File: config.mk
export PLATFORM = asap7
export DESIGN_NAME = circle_ctrl_flat
export DESIGN_NICKNAME = d
export VERILOG_FILES = /design/src/rtl/circle_ctrl_if.sv /design/src/rtl/circle_ctrl.sv /design/src/flat_wrapper.sv
export SDC_FILE = /design/constraint.sdc
export NUM_CORES = 1
export LEC_CHECK = 0
export BUFFER_PORTS_ARGS = -buffer_cell BUFx2_ASAP7_75t_R
export CORE_MARGIN = 1.2
export CORE_UTILIZATION = 44
export CORNER = WC
export CTS_BUF_LIST = BUFx16f_ASAP7_75t_R
export DETAILED_ROUTE_END_ITERATION = 10
export PLACE_DENSITY = 0.77
export SLEW_MARGIN = 20
export SYNTH_ARGS = -nofsm -noshare
export SYNTH_HDL_FRONTEND = slang
export SYNTH_SLANG_ARGS = --single-unit
File: constraint.sdc
# times in ps, capacitances in fF
create_clock -name clk -period 360 [get_ports clk]
set_input_delay 18 -clock clk [delete_from_list [all_inputs] [get_ports clk]]
set_output_delay 18 -clock clk [all_outputs]
set_load 3 [all_outputs]
File: src/rtl/circle_ctrl_if.sv
// circle_ctrl_if: bundles the start/done handshake and the circle datapath strobe/readback bus.
// Latency: none, this is pure wiring. Only the controller side registers anything.
// Backpressure: level handshakes only. start/done is a hold-until-seen pair, and fill_start/fill_done is the same.
//
// Signals:
//   start, done                  top-level request / completion level pair
//   fill_start, fill_done        fillscreen request / completion level pair
//   draw_circle, octant_sel      plot mux select and octant index (valid while draw_circle=1)
//   load_x, load_y, load_crit    datapath initialisation strobes
//   inc_y, dec_x, calc_crit      datapath per-iteration update strobes
//   offset_x, offset_y, crit     signed readback from the datapath
// Modports:
//   master  the controller side (drives the strobes and done)
//   slave   the datapath / top-level side
interface circle_ctrl_if #(
   parameter int OFFSET_X_DW = 8,
   parameter int OFFSET_Y_DW = 7,
   parameter int CRIT_DW     = 6
);
   logic                          start;
   logic                          done;
   logic                          fill_start;
   logic                          fill_done;
   logic                          draw_circle;
   logic [2:0]                    octant_sel;
   logic                          load_x;
   logic                          load_y;
   logic                          load_crit;
   logic                          inc_y;
   logic                          dec_x;
   logic                          calc_crit;
   logic signed [OFFSET_X_DW-1:0] offset_x;
   logic signed [OFFSET_Y_DW-1:0] offset_y;
   logic signed [CRIT_DW-1:0]     crit;

   modport master (
      input  start, fill_done, offset_x, offset_y, crit,
      output done, fill_start, draw_circle, octant_sel,
             load_x, load_y, load_crit, inc_y, dec_x, calc_crit
   );

   modport slave (
      output start, fill_done, offset_x, offset_y, crit,
      input  done, fill_start, draw_circle, octant_sel,
             load_x, load_y, load_crit, inc_y, dec_x, calc_crit
   );
endinterface

File: src/rtl/circle_ctrl.sv
// circle_ctrl: sequences the operation "clear screen (optional), then midpoint circle" over the circle datapath.
// Latency: INIT + 12 cycles per iteration + final CHECK, plus the fill phase when SKIP_FILL=0. Outputs are decoded from state.
// Backpressure: the fill phase waits on fill_done. done holds until start drops, and start is ignored while busy.
//
// Ports:
//   clk     system clock, all state updates on the rising edge
//   resetn  asynchronous active-low reset that returns the block to IDLE with all strobes low
//   bus     circle_ctrl_if.master: the start/done handshake, the fill handshake, datapath strobes and readback
module circle_ctrl #(
   parameter int OFFSET_X_DW = 8,
   parameter int OFFSET_Y_DW = 7,
   parameter int CRIT_DW     = 6,
   parameter bit SKIP_FILL   = 1'b0
) (
   input  logic          clk,
   input  logic          resetn,
   circle_ctrl_if.master bus
);

   typedef enum logic [3:0] {
      S_IDLE,
      S_FILL,
      S_INIT,
      S_CHECK,
      S_PLOT,
      S_INC_Y,
      S_ADJ_X,
      S_CRIT,
      S_DONE
   } state_t;

   // One guard bit above the wider offset, so both offsets sign-extend into a common signed width.
   localparam int CMP_W = ((OFFSET_X_DW > OFFSET_Y_DW) ? OFFSET_X_DW : OFFSET_Y_DW) + 1;

   state_t                    state;
   state_t                    state_nxt;
   logic [2:0]                oct;
   logic [2:0]                oct_nxt;
   logic signed [CMP_W-1:0]   x_ext;
   logic signed [CMP_W-1:0]   y_ext;
   logic                      y_past_x;
   logic                      crit_pos;

   assign x_ext    = {{(CMP_W-OFFSET_X_DW){bus.offset_x[OFFSET_X_DW-1]}}, bus.offset_x};
   assign y_ext    = {{(CMP_W-OFFSET_Y_DW){bus.offset_y[OFFSET_Y_DW-1]}}, bus.offset_y};
   // Termination test. It is signed, so the radius-0 case (offset_x becomes -1) still ends.
   assign y_past_x = (y_ext > x_ext);
   // crit > 0 means the sign bit is clear and the value is nonzero.
   assign crit_pos = ~bus.crit[CRIT_DW-1] & (bus.crit != '0);

   always_ff @(posedge clk or negedge resetn) begin
      if (!resetn) begin
         state <= S_IDLE;
         oct   <= 3'd0;
      end else begin
         state <= state_nxt;
         oct   <= oct_nxt;
      end
   end

   always_comb begin
      state_nxt       = state;
      oct_nxt         = oct;
      bus.done        = 1'b0;
      bus.fill_start  = 1'b0;
      bus.draw_circle = 1'b0;
      bus.octant_sel  = 3'd0;
      bus.load_x      = 1'b0;
      bus.load_y      = 1'b0;
      bus.load_crit   = 1'b0;
      bus.inc_y       = 1'b0;
      bus.dec_x       = 1'b0;
      bus.calc_crit   = 1'b0;

      case (state)
         S_IDLE: begin
            if (bus.start) begin
               state_nxt = SKIP_FILL ? S_INIT : S_FILL;
            end
         end
         S_FILL: begin
            bus.fill_start = 1'b1;
            if (bus.fill_done) begin
               state_nxt = S_INIT;
            end
         end
         S_INIT: begin
            bus.load_x    = 1'b1;
            bus.load_y    = 1'b1;
            bus.load_crit = 1'b1;
            state_nxt     = S_CHECK;
         end
         S_CHECK: begin
            if (y_past_x) begin
               state_nxt = S_DONE;
            end else begin
               state_nxt = S_PLOT;
               oct_nxt   = 3'd0;
            end
         end
         S_PLOT: begin
            bus.draw_circle = 1'b1;
            bus.octant_sel  = oct;
            oct_nxt         = oct + 3'd1;
            if (oct == 3'd7) begin
               state_nxt = S_INC_Y;
            end
         end
         S_INC_Y: begin
            bus.inc_y = 1'b1;
            state_nxt = S_ADJ_X;
         end
         S_ADJ_X: begin
            // This is the only output that is not pure Moore. crit here already reflects the INC_Y step.
            bus.dec_x = crit_pos;
            state_nxt = S_CRIT;
         end
         S_CRIT: begin
            bus.calc_crit = 1'b1;
            state_nxt     = S_CHECK;
         end
         S_DONE: begin
            bus.done = 1'b1;
            if (!bus.start) begin
               state_nxt = S_IDLE;
            end
         end
         default: begin
            state_nxt = S_IDLE;
         end
      endcase
   end

endmodule
File: src/flat_wrapper.sv
// flat-port wrapper written by rule: the top's interface ports become plain ports
module circle_ctrl_flat 
#(
   parameter int OFFSET_X_DW = 8,
   parameter int OFFSET_Y_DW = 7,
   parameter int CRIT_DW     = 6,
   parameter bit SKIP_FILL   = 1'b0
)
  (clk, resetn, bus_start, bus_fill_done, bus_offset_x, bus_offset_y, bus_crit, bus_done, bus_fill_start, bus_draw_circle, bus_octant_sel, bus_load_x, bus_load_y, bus_load_crit, bus_inc_y, bus_dec_x, bus_calc_crit);
  circle_ctrl_if #(.OFFSET_X_DW(OFFSET_X_DW), .OFFSET_Y_DW(OFFSET_Y_DW), .CRIT_DW(CRIT_DW)) bus_i ();
  input  logic clk;
  input  logic resetn;
  input wire logic [$bits(bus_i.start)-1:0] bus_start;
  input wire logic [$bits(bus_i.fill_done)-1:0] bus_fill_done;
  input wire logic [$bits(bus_i.offset_x)-1:0] bus_offset_x;
  input wire logic [$bits(bus_i.offset_y)-1:0] bus_offset_y;
  input wire logic [$bits(bus_i.crit)-1:0] bus_crit;
  output wire logic [$bits(bus_i.done)-1:0] bus_done;
  output wire logic [$bits(bus_i.fill_start)-1:0] bus_fill_start;
  output wire logic [$bits(bus_i.draw_circle)-1:0] bus_draw_circle;
  output wire logic [$bits(bus_i.octant_sel)-1:0] bus_octant_sel;
  output wire logic [$bits(bus_i.load_x)-1:0] bus_load_x;
  output wire logic [$bits(bus_i.load_y)-1:0] bus_load_y;
  output wire logic [$bits(bus_i.load_crit)-1:0] bus_load_crit;
  output wire logic [$bits(bus_i.inc_y)-1:0] bus_inc_y;
  output wire logic [$bits(bus_i.dec_x)-1:0] bus_dec_x;
  output wire logic [$bits(bus_i.calc_crit)-1:0] bus_calc_crit;
  assign bus_i.start = bus_start;
  assign bus_i.fill_done = bus_fill_done;
  assign bus_i.offset_x = bus_offset_x;
  assign bus_i.offset_y = bus_offset_y;
  assign bus_i.crit = bus_crit;
  assign bus_done = bus_i.done;
  assign bus_fill_start = bus_i.fill_start;
  assign bus_draw_circle = bus_i.draw_circle;
  assign bus_octant_sel = bus_i.octant_sel;
  assign bus_load_x = bus_i.load_x;
  assign bus_load_y = bus_i.load_y;
  assign bus_load_crit = bus_i.load_crit;
  assign bus_inc_y = bus_i.inc_y;
  assign bus_dec_x = bus_i.dec_x;
  assign bus_calc_crit = bus_i.calc_crit;
  circle_ctrl #(.OFFSET_X_DW(OFFSET_X_DW), .OFFSET_Y_DW(OFFSET_Y_DW), .CRIT_DW(CRIT_DW), .SKIP_FILL(SKIP_FILL)) u_core (.clk(clk), .resetn(resetn), .bus(bus_i));
endmodule
After elaboration in Yosys (flattened, before gate mapping)
Index checks and enable logic that the tools add are counted.
{ "classes": {"add_sub_neg": 1, "n_lt_le_gt_ge": 1, "n_eq_ne": 14, "n_mux": 16, "n_bitwise": 2, "n_reduce_logical": 6} }
{ "op_table": {"columns": ["operator", "count"], "rows": [
  ["one-hot mux 4 bit (8 select lines)", 1],
  ["two-way mux 4 bit", 5],
  ["== test 4 x 3 -> 1 bit (second input constant)", 4],
  ["== test 4 x 2 -> 1 bit (second input constant)", 2],
  ["greater-than comparator 7 x 8 -> 1 bit", 1],
  ["inequality test 2 bit (second input constant)", 4],
  ["two-way mux 1 bit", 7],
  ["two-way mux 3 bit", 2],
  ["one-hot mux 3 bit (2 select lines)", 1],
  ["nonzero test 6 bit", 1],
  ["== test 4 x 1 -> 1 bit (second input constant)", 1],
  ["== test 4 bit (second input constant)", 1],
  ["zero test 4 bit", 1],
  ["AND reduction 4 bit", 1],
  ["adder 3 x 1 -> 3 bit (second input constant)", 1],
  ["== test 3 bit (second input constant)", 1],
  ["inequality test 2 x 1 -> 1 bit (second input constant)", 1],
  ["AND reduction 2 bit", 1],
  ["nonzero test 2 bit", 1],
  ["OR reduction 2 bit", 1],
  ["AND 1 bit", 1],
  ["inverter 1 bit", 1]
]} }
{ "word_totals": {"register_bits": 7, "input_bits": 25, "out_inout_bits": 12} }

Logic depth before layout (Yosys ltp)
Gate-level depths: netlist of the first run.
{ "depth": {"ltp_word": 3, "mapped_depth": 8} }

Least setup slack after synthesis of the first run
No wires, ideal clock.
{ "synth_path": {"path_type": "register -> register", "from": "register u_core.state[0]", "to": "register u_core.oct[1]", "setup_ps": 40.0, "arrival_ps": 343.4, "t_required_ps": 320.0, "path_slack_ps": -23.4, "path_stages_with_launch": 8, "path_buffers": 1, "synth_period_minus_slack_ps": 383.4, "path_cell_list": "DFFASRHQNx1 > INVx1 > OR4x1 > BUFx3 > INVx2 > NAND2x1 > OA21x2 > OAI21x1"} }
{ "synth_between": {"elab_chain_len": 3, "elab_cells_between_ends": 6, "classes_between": "3 x eq/ne; 1 x mux; 2 x reduce/logical"} }
{ "synth_lines": {"columns": ["element", "line", "rtl"], "rows": [
  ["start, declared", "circle_ctrl.sv:35", "state_t state;"],
  ["start signal, assigned", "circle_ctrl.sv:56", "state <= state_nxt;"],
  ["== test 4 x 2 -> 1 bit / == test 4 x 3 -> 1 bit (equally long branches)", "circle_ctrl.sv:75", "case (state)"],
  ["inequality test 2 bit (no line) / nonzero test 2 bit (equally long branches)", null, null],
  ["AND reduction 2 bit (no line)", null, null],
  ["end signal, assigned", "circle_ctrl.sv:57", "oct <= oct_nxt;"],
  ["end, declared", "circle_ctrl.sv:37", "logic [2:0] oct;"]
]} }
Parallel ways exist; a longest one is shown, timed or not.
A chain may end at the register's enable or synchronous reset.

Worst setup path after layout of the first run
{ "layout_path": {"from": "register u_core.state[2]", "to": "output bus_dec_x"} }
{ "layout_between": {"elab_chain_len": 2} }
{ "layout_lines": {"columns": ["element", "line", "rtl"], "rows": [
  ["== test 4 x 3 -> 1 bit", "circle_ctrl.sv:75", null],
  ["two-way mux 1 bit", "circle_ctrl.sv:75", null],
  ["end, declared", "flat_wrapper.sv:26", "output wire logic [$bits(bus_i.dec_x)-1:0] bus_dec_x;"]
]} }
Every way passes these cells.

==> flow_summary.json, run 1 <==
{
  "status": "completed",
  "start_kind": "flop",
  "synthToLayoutAreaGrowth_pct": 56.4,
  "place_area_um2": 16.2,
  "drt-pass1-iter-count": 2,
  "slew_headroom_pct": 79.2,
  "htree_levels": 1,
  "cts_tree": "built",
  "route.m3.wl_um": 154,
  "final_util_pct": 73.7,
  "cpPeakStageDelay_ps": 108,
  "syn_avg_cell_area_um2": 0.117,
  "ys_seq_elements": 7,
  "synth.top_cells.by_count": "INVx1, AO21x1, DFFASRHQNx1, NOR2x1",
  "gp_congestion": 0.471,
  "yosysMostFrequentCell": "INVx1",
  "layout_min_cycle_time_ps": 350,
  "grt_overflow": 0,
  "peakVddDrop_mv": 7.40,
  "grt_pass1_vias": 1185,
  "power.leakage_nw": 208,
  "fp-row-count": 18,
  "initial_core_util_pct": 47.1,
  "portBuffers": 36,
  "p_total_mw": 0.204,
  "clock_latency_ps": 47,
  "routedWlPerCell_um": 1.45,
  "wl_m4_um": 28,
  "cts_root_buf": "BUFx16f",
  "crit_slowest_cell": "DFFASRHQNx1",
  "tightest_slew_ps": 66.7,
  "crit_top_cell": "BUFx3",
  "cts_buffers": 3,
  "crit_family": "flip-flops",
  "clk_pin_slew_ps": 11,
  "whs_ps": 7.83,
  "die_h_um": 7.51,
  "final_nets": 189,
  "pin_count": 37,
  "seq_area_frac_synth_pct": 23.1,
  "crit_path_end_kind": "output port",
  "synth.yosys.warnings": 1,
  "yosysTopAreaCellShare_pct": 23.1,
  "setup_viol": 0,
  "die_x_um": 7.51,
  "syn_inst": 98,
  "min_path_type": "primary input to flop",
  "hold_viol_final": 0,
  "via_per_inst": 5.73,
  "crit_type": "flop to output port",
  "drv_slew": 0,
  "synth_top_flop_cell": "DFFASRHQNx1",
  "dr.first_iter.drc_count": 12,
  "syn-cell-area_um2": 11.5,
  "antenna_left": 0,
  "synth_cell_type_count": 32,
  "powerDensity_nw_per_um2": 11300,
  "crit_fanout": 4,
  "skew_ps": 1.07,
  "drt-total-wl_um": 288,
  "place_worst_setup_slack_ps": 10.0,
  "core_area_um2": 24.4,
  "critPathArrivalTime_ps": 332,
  "track_usage_pct": 6.46,
  "path_cells": "INVx1 > BUFx3 > AND2x2 > AND4x1 > BUFx3",
  "max_freq_mhz": 2850,
  "clk_path_buf_depth": 2,
  "crit_buf_inv": 3,
  "hpwlAfterDp_um": 246,
  "fin_area_um2": 18.0,
  "wirelength_m2_um": 84,
  "antenna_cells": 0,
  "yosys-top-cells-area": "DFFASRHQNx1, INVx1, AO21x1",
  "worstPathRequired_ps": 342,
  "dieArea_um2": 56.4,
  "fill_cells": 137,
  "grt_pass1_wl_um": 485,
  "drive_above_1_share_pct": 52.8,
  "cts_num_sinks": 7,
  "yosysTopAreaCell": "DFFASRHQNx1",
  "cap_violations": 0,
  "vias": 1141,
  "grt_max_degree": 8,
  "remaining_drc_errors": 0,
  "min_period_over_period_pct": 97.4,
  "setup_slack_ps": 9.52,
  "synth_async_sr_flop_share_pct": 100
}
## power by group
group          total (mW)  internal (mW)  switching [mW]
registers          0.0332         0.0276         0.00561
clock network      0.0554         0.0452          0.0102
logic               0.116         0.0581          0.0573
## registers in the layout, indices dropped and copies added (netlist names)
name          count
u_core.oct        3
u_core.state      4
## cells by family after synthesis
| logic type | synth area share, % |
|---|---|
| XOR/XNOR | 2.79 |
| flip-flops | 23.1 |
| AND/OR/NAND/NOR | 25.9 |
| AO/OA/AOI/OAI | 35.7 |
| buffers and inverters | 12.2 |
| other | 0.380 |
## worst paths after layout
kind                       cells past startpoint       startpoint  slack, ps         endpoint
max                                            5  u_core.state[2]         10        bus_dec_x
min                                            2        bus_start          8  u_core.state[3]
max reg2reg                                    6  u_core.state[2]         12    u_core.oct[2]
min reg2reg                                    2    u_core.oct[2]        115    u_core.oct[2]
max in group asynchronous                      3           resetn        329  u_core.state[1]
min in group asynchronous                      3           resetn         16    u_core.oct[1]
## area by class of cell
type	instances	area (um^2)	share of cell area, %
clock inverter	1	0.0437	0.243
tie	7	0.306	1.70
inverter	21	0.991	5.51
timing repair buffer	60	4.52	25.1
multi-input combinational	64	7.46	41.5
tap	36	1.05	5.83
clock buffer	3	0.962	5.35
sequential	7	2.65	14.7
## routing by layer
layer / global-route usage, % / vias to the layer above / part of all wire [%]
M1: - / 464 / -
M2: 11.0 / 581 / 29
M3: 15.3 / 72 / 53
M4: 2.08 / 24 / 9.7
M5: 2.65 / 0 / 6.9
M6: 0 / 0 / 0
M7: 0 / - / 0
## worst register-to-register path, stage delays in order (launching register included)
cell         delay, ps
DFFASRHQNx1        108
INVx1               30
OR3x1               43
NOR3x1              27
AO21x1              41
AO211x2             46
OAI21x1             20
## per-stage QoR
step | TNS [ps] | cells
final | 0 | 199
after global routing | -0.607 | 199
after CTS | 0 | 197
after detailed placement | 0 | 186
after global placement | 0 | 186
after floorplan | -0.251 | 104
## cells in the final DEF (no fill, tap or decap), types with 3 or more instances in the layout
| cell | netlist | final |
|---|---|---|
| TIEHIx1 | 1 | 7 |
| BUFx16f | 0 | 3 |
| INVx1 | 19 | 19 |
| DFFASRHQNx1 | 7 | 7 |
| BUFx3 | 1 | 5 |
| NAND2x1 | 5 | 4 |
| BUFx2 | 3 | 54 |
| OR3x1 | 3 | 3 |
| NOR2x1 | 7 | 7 |
| AND2x2 | 4 | 4 |
| OAI21x1 | 3 | 3 |
| AND3x1 | 5 | 5 |
| AO21x1 | 8 | 8 |
| AOI221x1 | 3 | 3 |
## timing repair
| item | in CTS | in global routing |
|---|---|---|
| setup buffers | 5 | 2 |
| resized for setup | 0 | 2 |
| pin swaps | 1 | 1 |
| hold buffers | 2 | 0 |
| endpoints found under the hold margin | 7 | 0 |
| setup endpoints to repair | 3 | 5 |
Note: power is estimated with default switching activity, not from simulation.
==> run 2: changes to the inputs <==
- CORE_UTILIZATION: 44 -> 41
- PLACE_DENSITY: 0.77 -> 0.72
- SKIP_LAST_GASP: not set -> 1
==> run 2 against run 1 <==
  * Clock skew fell by 0.084 ps
  * Sequential share of layout area grew 0.060 points
  * Final area shrank 0.41%
  * The flow now finishes with violations (setup timing)
  * Critical endpoint unchanged
  * Hold slack gained 1.2 ps
  * Via count is 3.2% lower
  * Cell count unchanged
  * Sequential power up 2%
  * Sequential cell count unchanged
  * Global-route usage shrank 0.51 points
  * Non-clock buffer count fell by 2
  * Wire length shrank 4.2%
  * Core utilization is 7.0 points lower
==> flow_summary.json, run 2 (same netlist as run 1, synthesis figures left out) <==
{
  "layout_common_cells": "BUFx2, INVx1, AO21x1",
  "track_usage_pct": 5.96,
  "fp-row-count": 19,
  "start_kind": "flop",
  "cts_tree": "built",
  "fin_area_um2": 17.9,
  "p_int_mw": 0.130,
  "setup_viol": 1,
  "pwr-share-comb_pct": 55.8,
  "status": "finished, violations left",
  "layout_commonest_cell": "BUFx2",
  "grt_pass1_wl_um": 455,
  "grt_overflow": 0,
  "routedWlPerCell_um": 1.39,
  "htree_levels": 1,
  "fill_cells": 150,
  "worstPathRequired_ps": 342,
  "cts_num_sinks": 7,
  "slew_headroom_pct": 78.3,
  "synthToLayoutAreaGrowth_pct": 55.8,
  "path_cells": "INVx1 > BUFx2 > AND2x2 > AND4x1 > BUFx2",
  "crit_type": "flop to output port",
  "grt_pass1_vias": 1134,
  "antenna_left": 0,
  "crit_fanout": 5,
  "remaining_drc_errors": 0,
  "r2r-end": "u_core.oct[1]",
  "violations": "setup timing",
  "cts_root_buf": "BUFx16f",
  "powerDensity_nw_per_um2": 11300,
  "skew_ps": 0.987,
  "p_clk_share_pct": 27.4,
  "tightest_slew_ps": 69.6,
  "vias": 1105,
  "min_period_over_period_pct": 101,
  "clk_path_buf_depth": 2,
  "dr.first_iter.drc_count": 29,
  "crit_family": "flip-flops",
  "drt-total-wl_um": 276,
  "hpwlAfterDp_um": 235,
  "via_per_inst": 5.55,
  "r2r_start": "u_core.state[1]",
  "crit_slowest_cell": "DFFASRHQNx1",
  "largest_register": "u_core.state",
  "rsz0062_at_grt": "true",
  "portBuffers": 36,
  "core_area_um2": 26.9,
  "antenna_cells": 0,
  "layout_min_cycle_time_ps": 364,
  "drive_above_1_share_pct": 52.8,
  "cap_violations": 0,
  "grt_max_degree": 8,
  "power.leakage_nw": 207,
  "cp_num_cells": 5,
  "regToRegSetupSlack_ps": 9,
  "clock_latency_ps": 47,
  "cts_buffers": 3,
  "startpoint": "u_core.state[2]",
  "clk_pin_slew_ps": 11,
  "min_path_type": "primary input to flop",
  "critPathArrivalTime_ps": 346,
  "crit_buf_inv": 3,
  "initial_core_util_pct": 42.8,
  "hold_viol_final": 0,
  "pin_count": 37,
  "setup_slack_ps": -4.46,
  "cpPeakStageDelay_ps": 109,
  "tns_ps": -4.46,
  "drt-pass1-iter-count": 2,
  "place_area_um2": 16.2,
  "reg_top3": "u_core.state: 4 flops, u_core.oct: 3 flops",
  "power.switching_mw": 0.0723,
  "switching_share_pct": 35.7,
  "final_nets": 187,
  "crit_path_end_kind": "output port",
  "gp_congestion": 0.479,
  "max_freq_mhz": 2740,
  "die_x_um": 7.70,
  "die_h_um": 7.70,
  "worst-r2r-cell-count": 6,
  "crit_top_cell": "BUFx2",
  "largest_reg_flops": 4,
  "drv_slew": 0,
  "dieArea_um2": 59.2,
  "p_seq_share_pct": 16.7,
  "crit_path_end": "bus_dec_x",
  "peakVddDrop_mv": 6.59
}
-- run 2: cell types whose count changed in the layout (fill, tap and decap cells not counted) --
cell / previous run / this run
AND3x2: 0 / 1
BUFx2: 54 / 52
AND3x1: 5 / 4
-- run 2: layer usage --
layer  up-vias  global-route usage (%)  wire, um
M4          22                    3.67        32
M6           0                       0         0
M3          61                    12.4       134
M1         460                       -         -
M7           -                       0         0
M5           0                    2.17        16
M2         562                    10.7        91
-- run 2: cell type report --
type	count	area, um^2	share of cell area (%)
Clock inverter	1	0.0437	0.244
Multi-Input combinational cell	64	7.48	41.7
Tap cell	38	1.11	6.18
Sequential cell	7	2.65	14.8
Clock buffer	3	0.962	5.37
Timing Repair Buffer	58	4.37	24.4
Tie cell	7	0.306	1.71
Inverter	21	0.991	5.53
-- run 2: worst min path at each step --
stage | cells after the start | end | startpoint | slack, ps
final | 2 | u_core.state[3] | bus_start | 9
after global routing | 2 | u_core.state[3] | bus_start | 9
after CTS | 2 | u_core.state[3] | bus_start | 9
after detailed placement | 1 | u_core.oct[2] | resetn | 20
after global placement | 1 | u_core.oct[2] | resetn | 19
after floorplan | 0 | u_core.oct[0] | resetn | -10
-- run 2: what timing repair did --
item                                    CTS  global route
hold endpoints to repair                  7             0
setup buffers                             2             4
pin swaps                                 1             0
resized for setup                         0             5
endpoints found under the setup margin    2             9
hold buffers                              2             0
-- run 2: power groups by stage --
| stage | logic (mW) | registers [mW] | clock network (mW) |
|---|---|---|---|
| 3_5_place_dp | 0.101 | 0.0349 | 0 |
| 4_1_cts | 0.105 | 0.0338 | 0.0558 |
| 2_1_floorplan | 0.0678 | 0.0389 | 0 |
| 3_3_place_gp | 0.100 | 0.0346 | 0 |
| 6_report | 0.113 | 0.0339 | 0.0556 |
| 5_1_grt | 0.119 | 0.0345 | 0.0572 |
-- run 2: metrics by stage --
| step | instances | hold WS (ps) | util [%] | total power, mW | setup slack (ps) |
|---|---|---|---|---|---|
| 4_1_cts | 195 | 8.82 | 65.1 | 0.195 | 1.25 |
| 6_report | 199 | 9.01 | 66.7 | 0.203 | -4.46 |
| 3_5_place_dp | 187 | 19.9 | 60.2 | 0.136 | 7.35 |
| 2_1_floorplan | 104 | -10.2 | - | 0.107 | -0.251 |
| 3_3_place_gp | 187 | 19.4 | 60.2 | 0.135 | 12.8 |
| 5_1_grt | 199 | 8.62 | 66.7 | 0.211 | -13.3 |
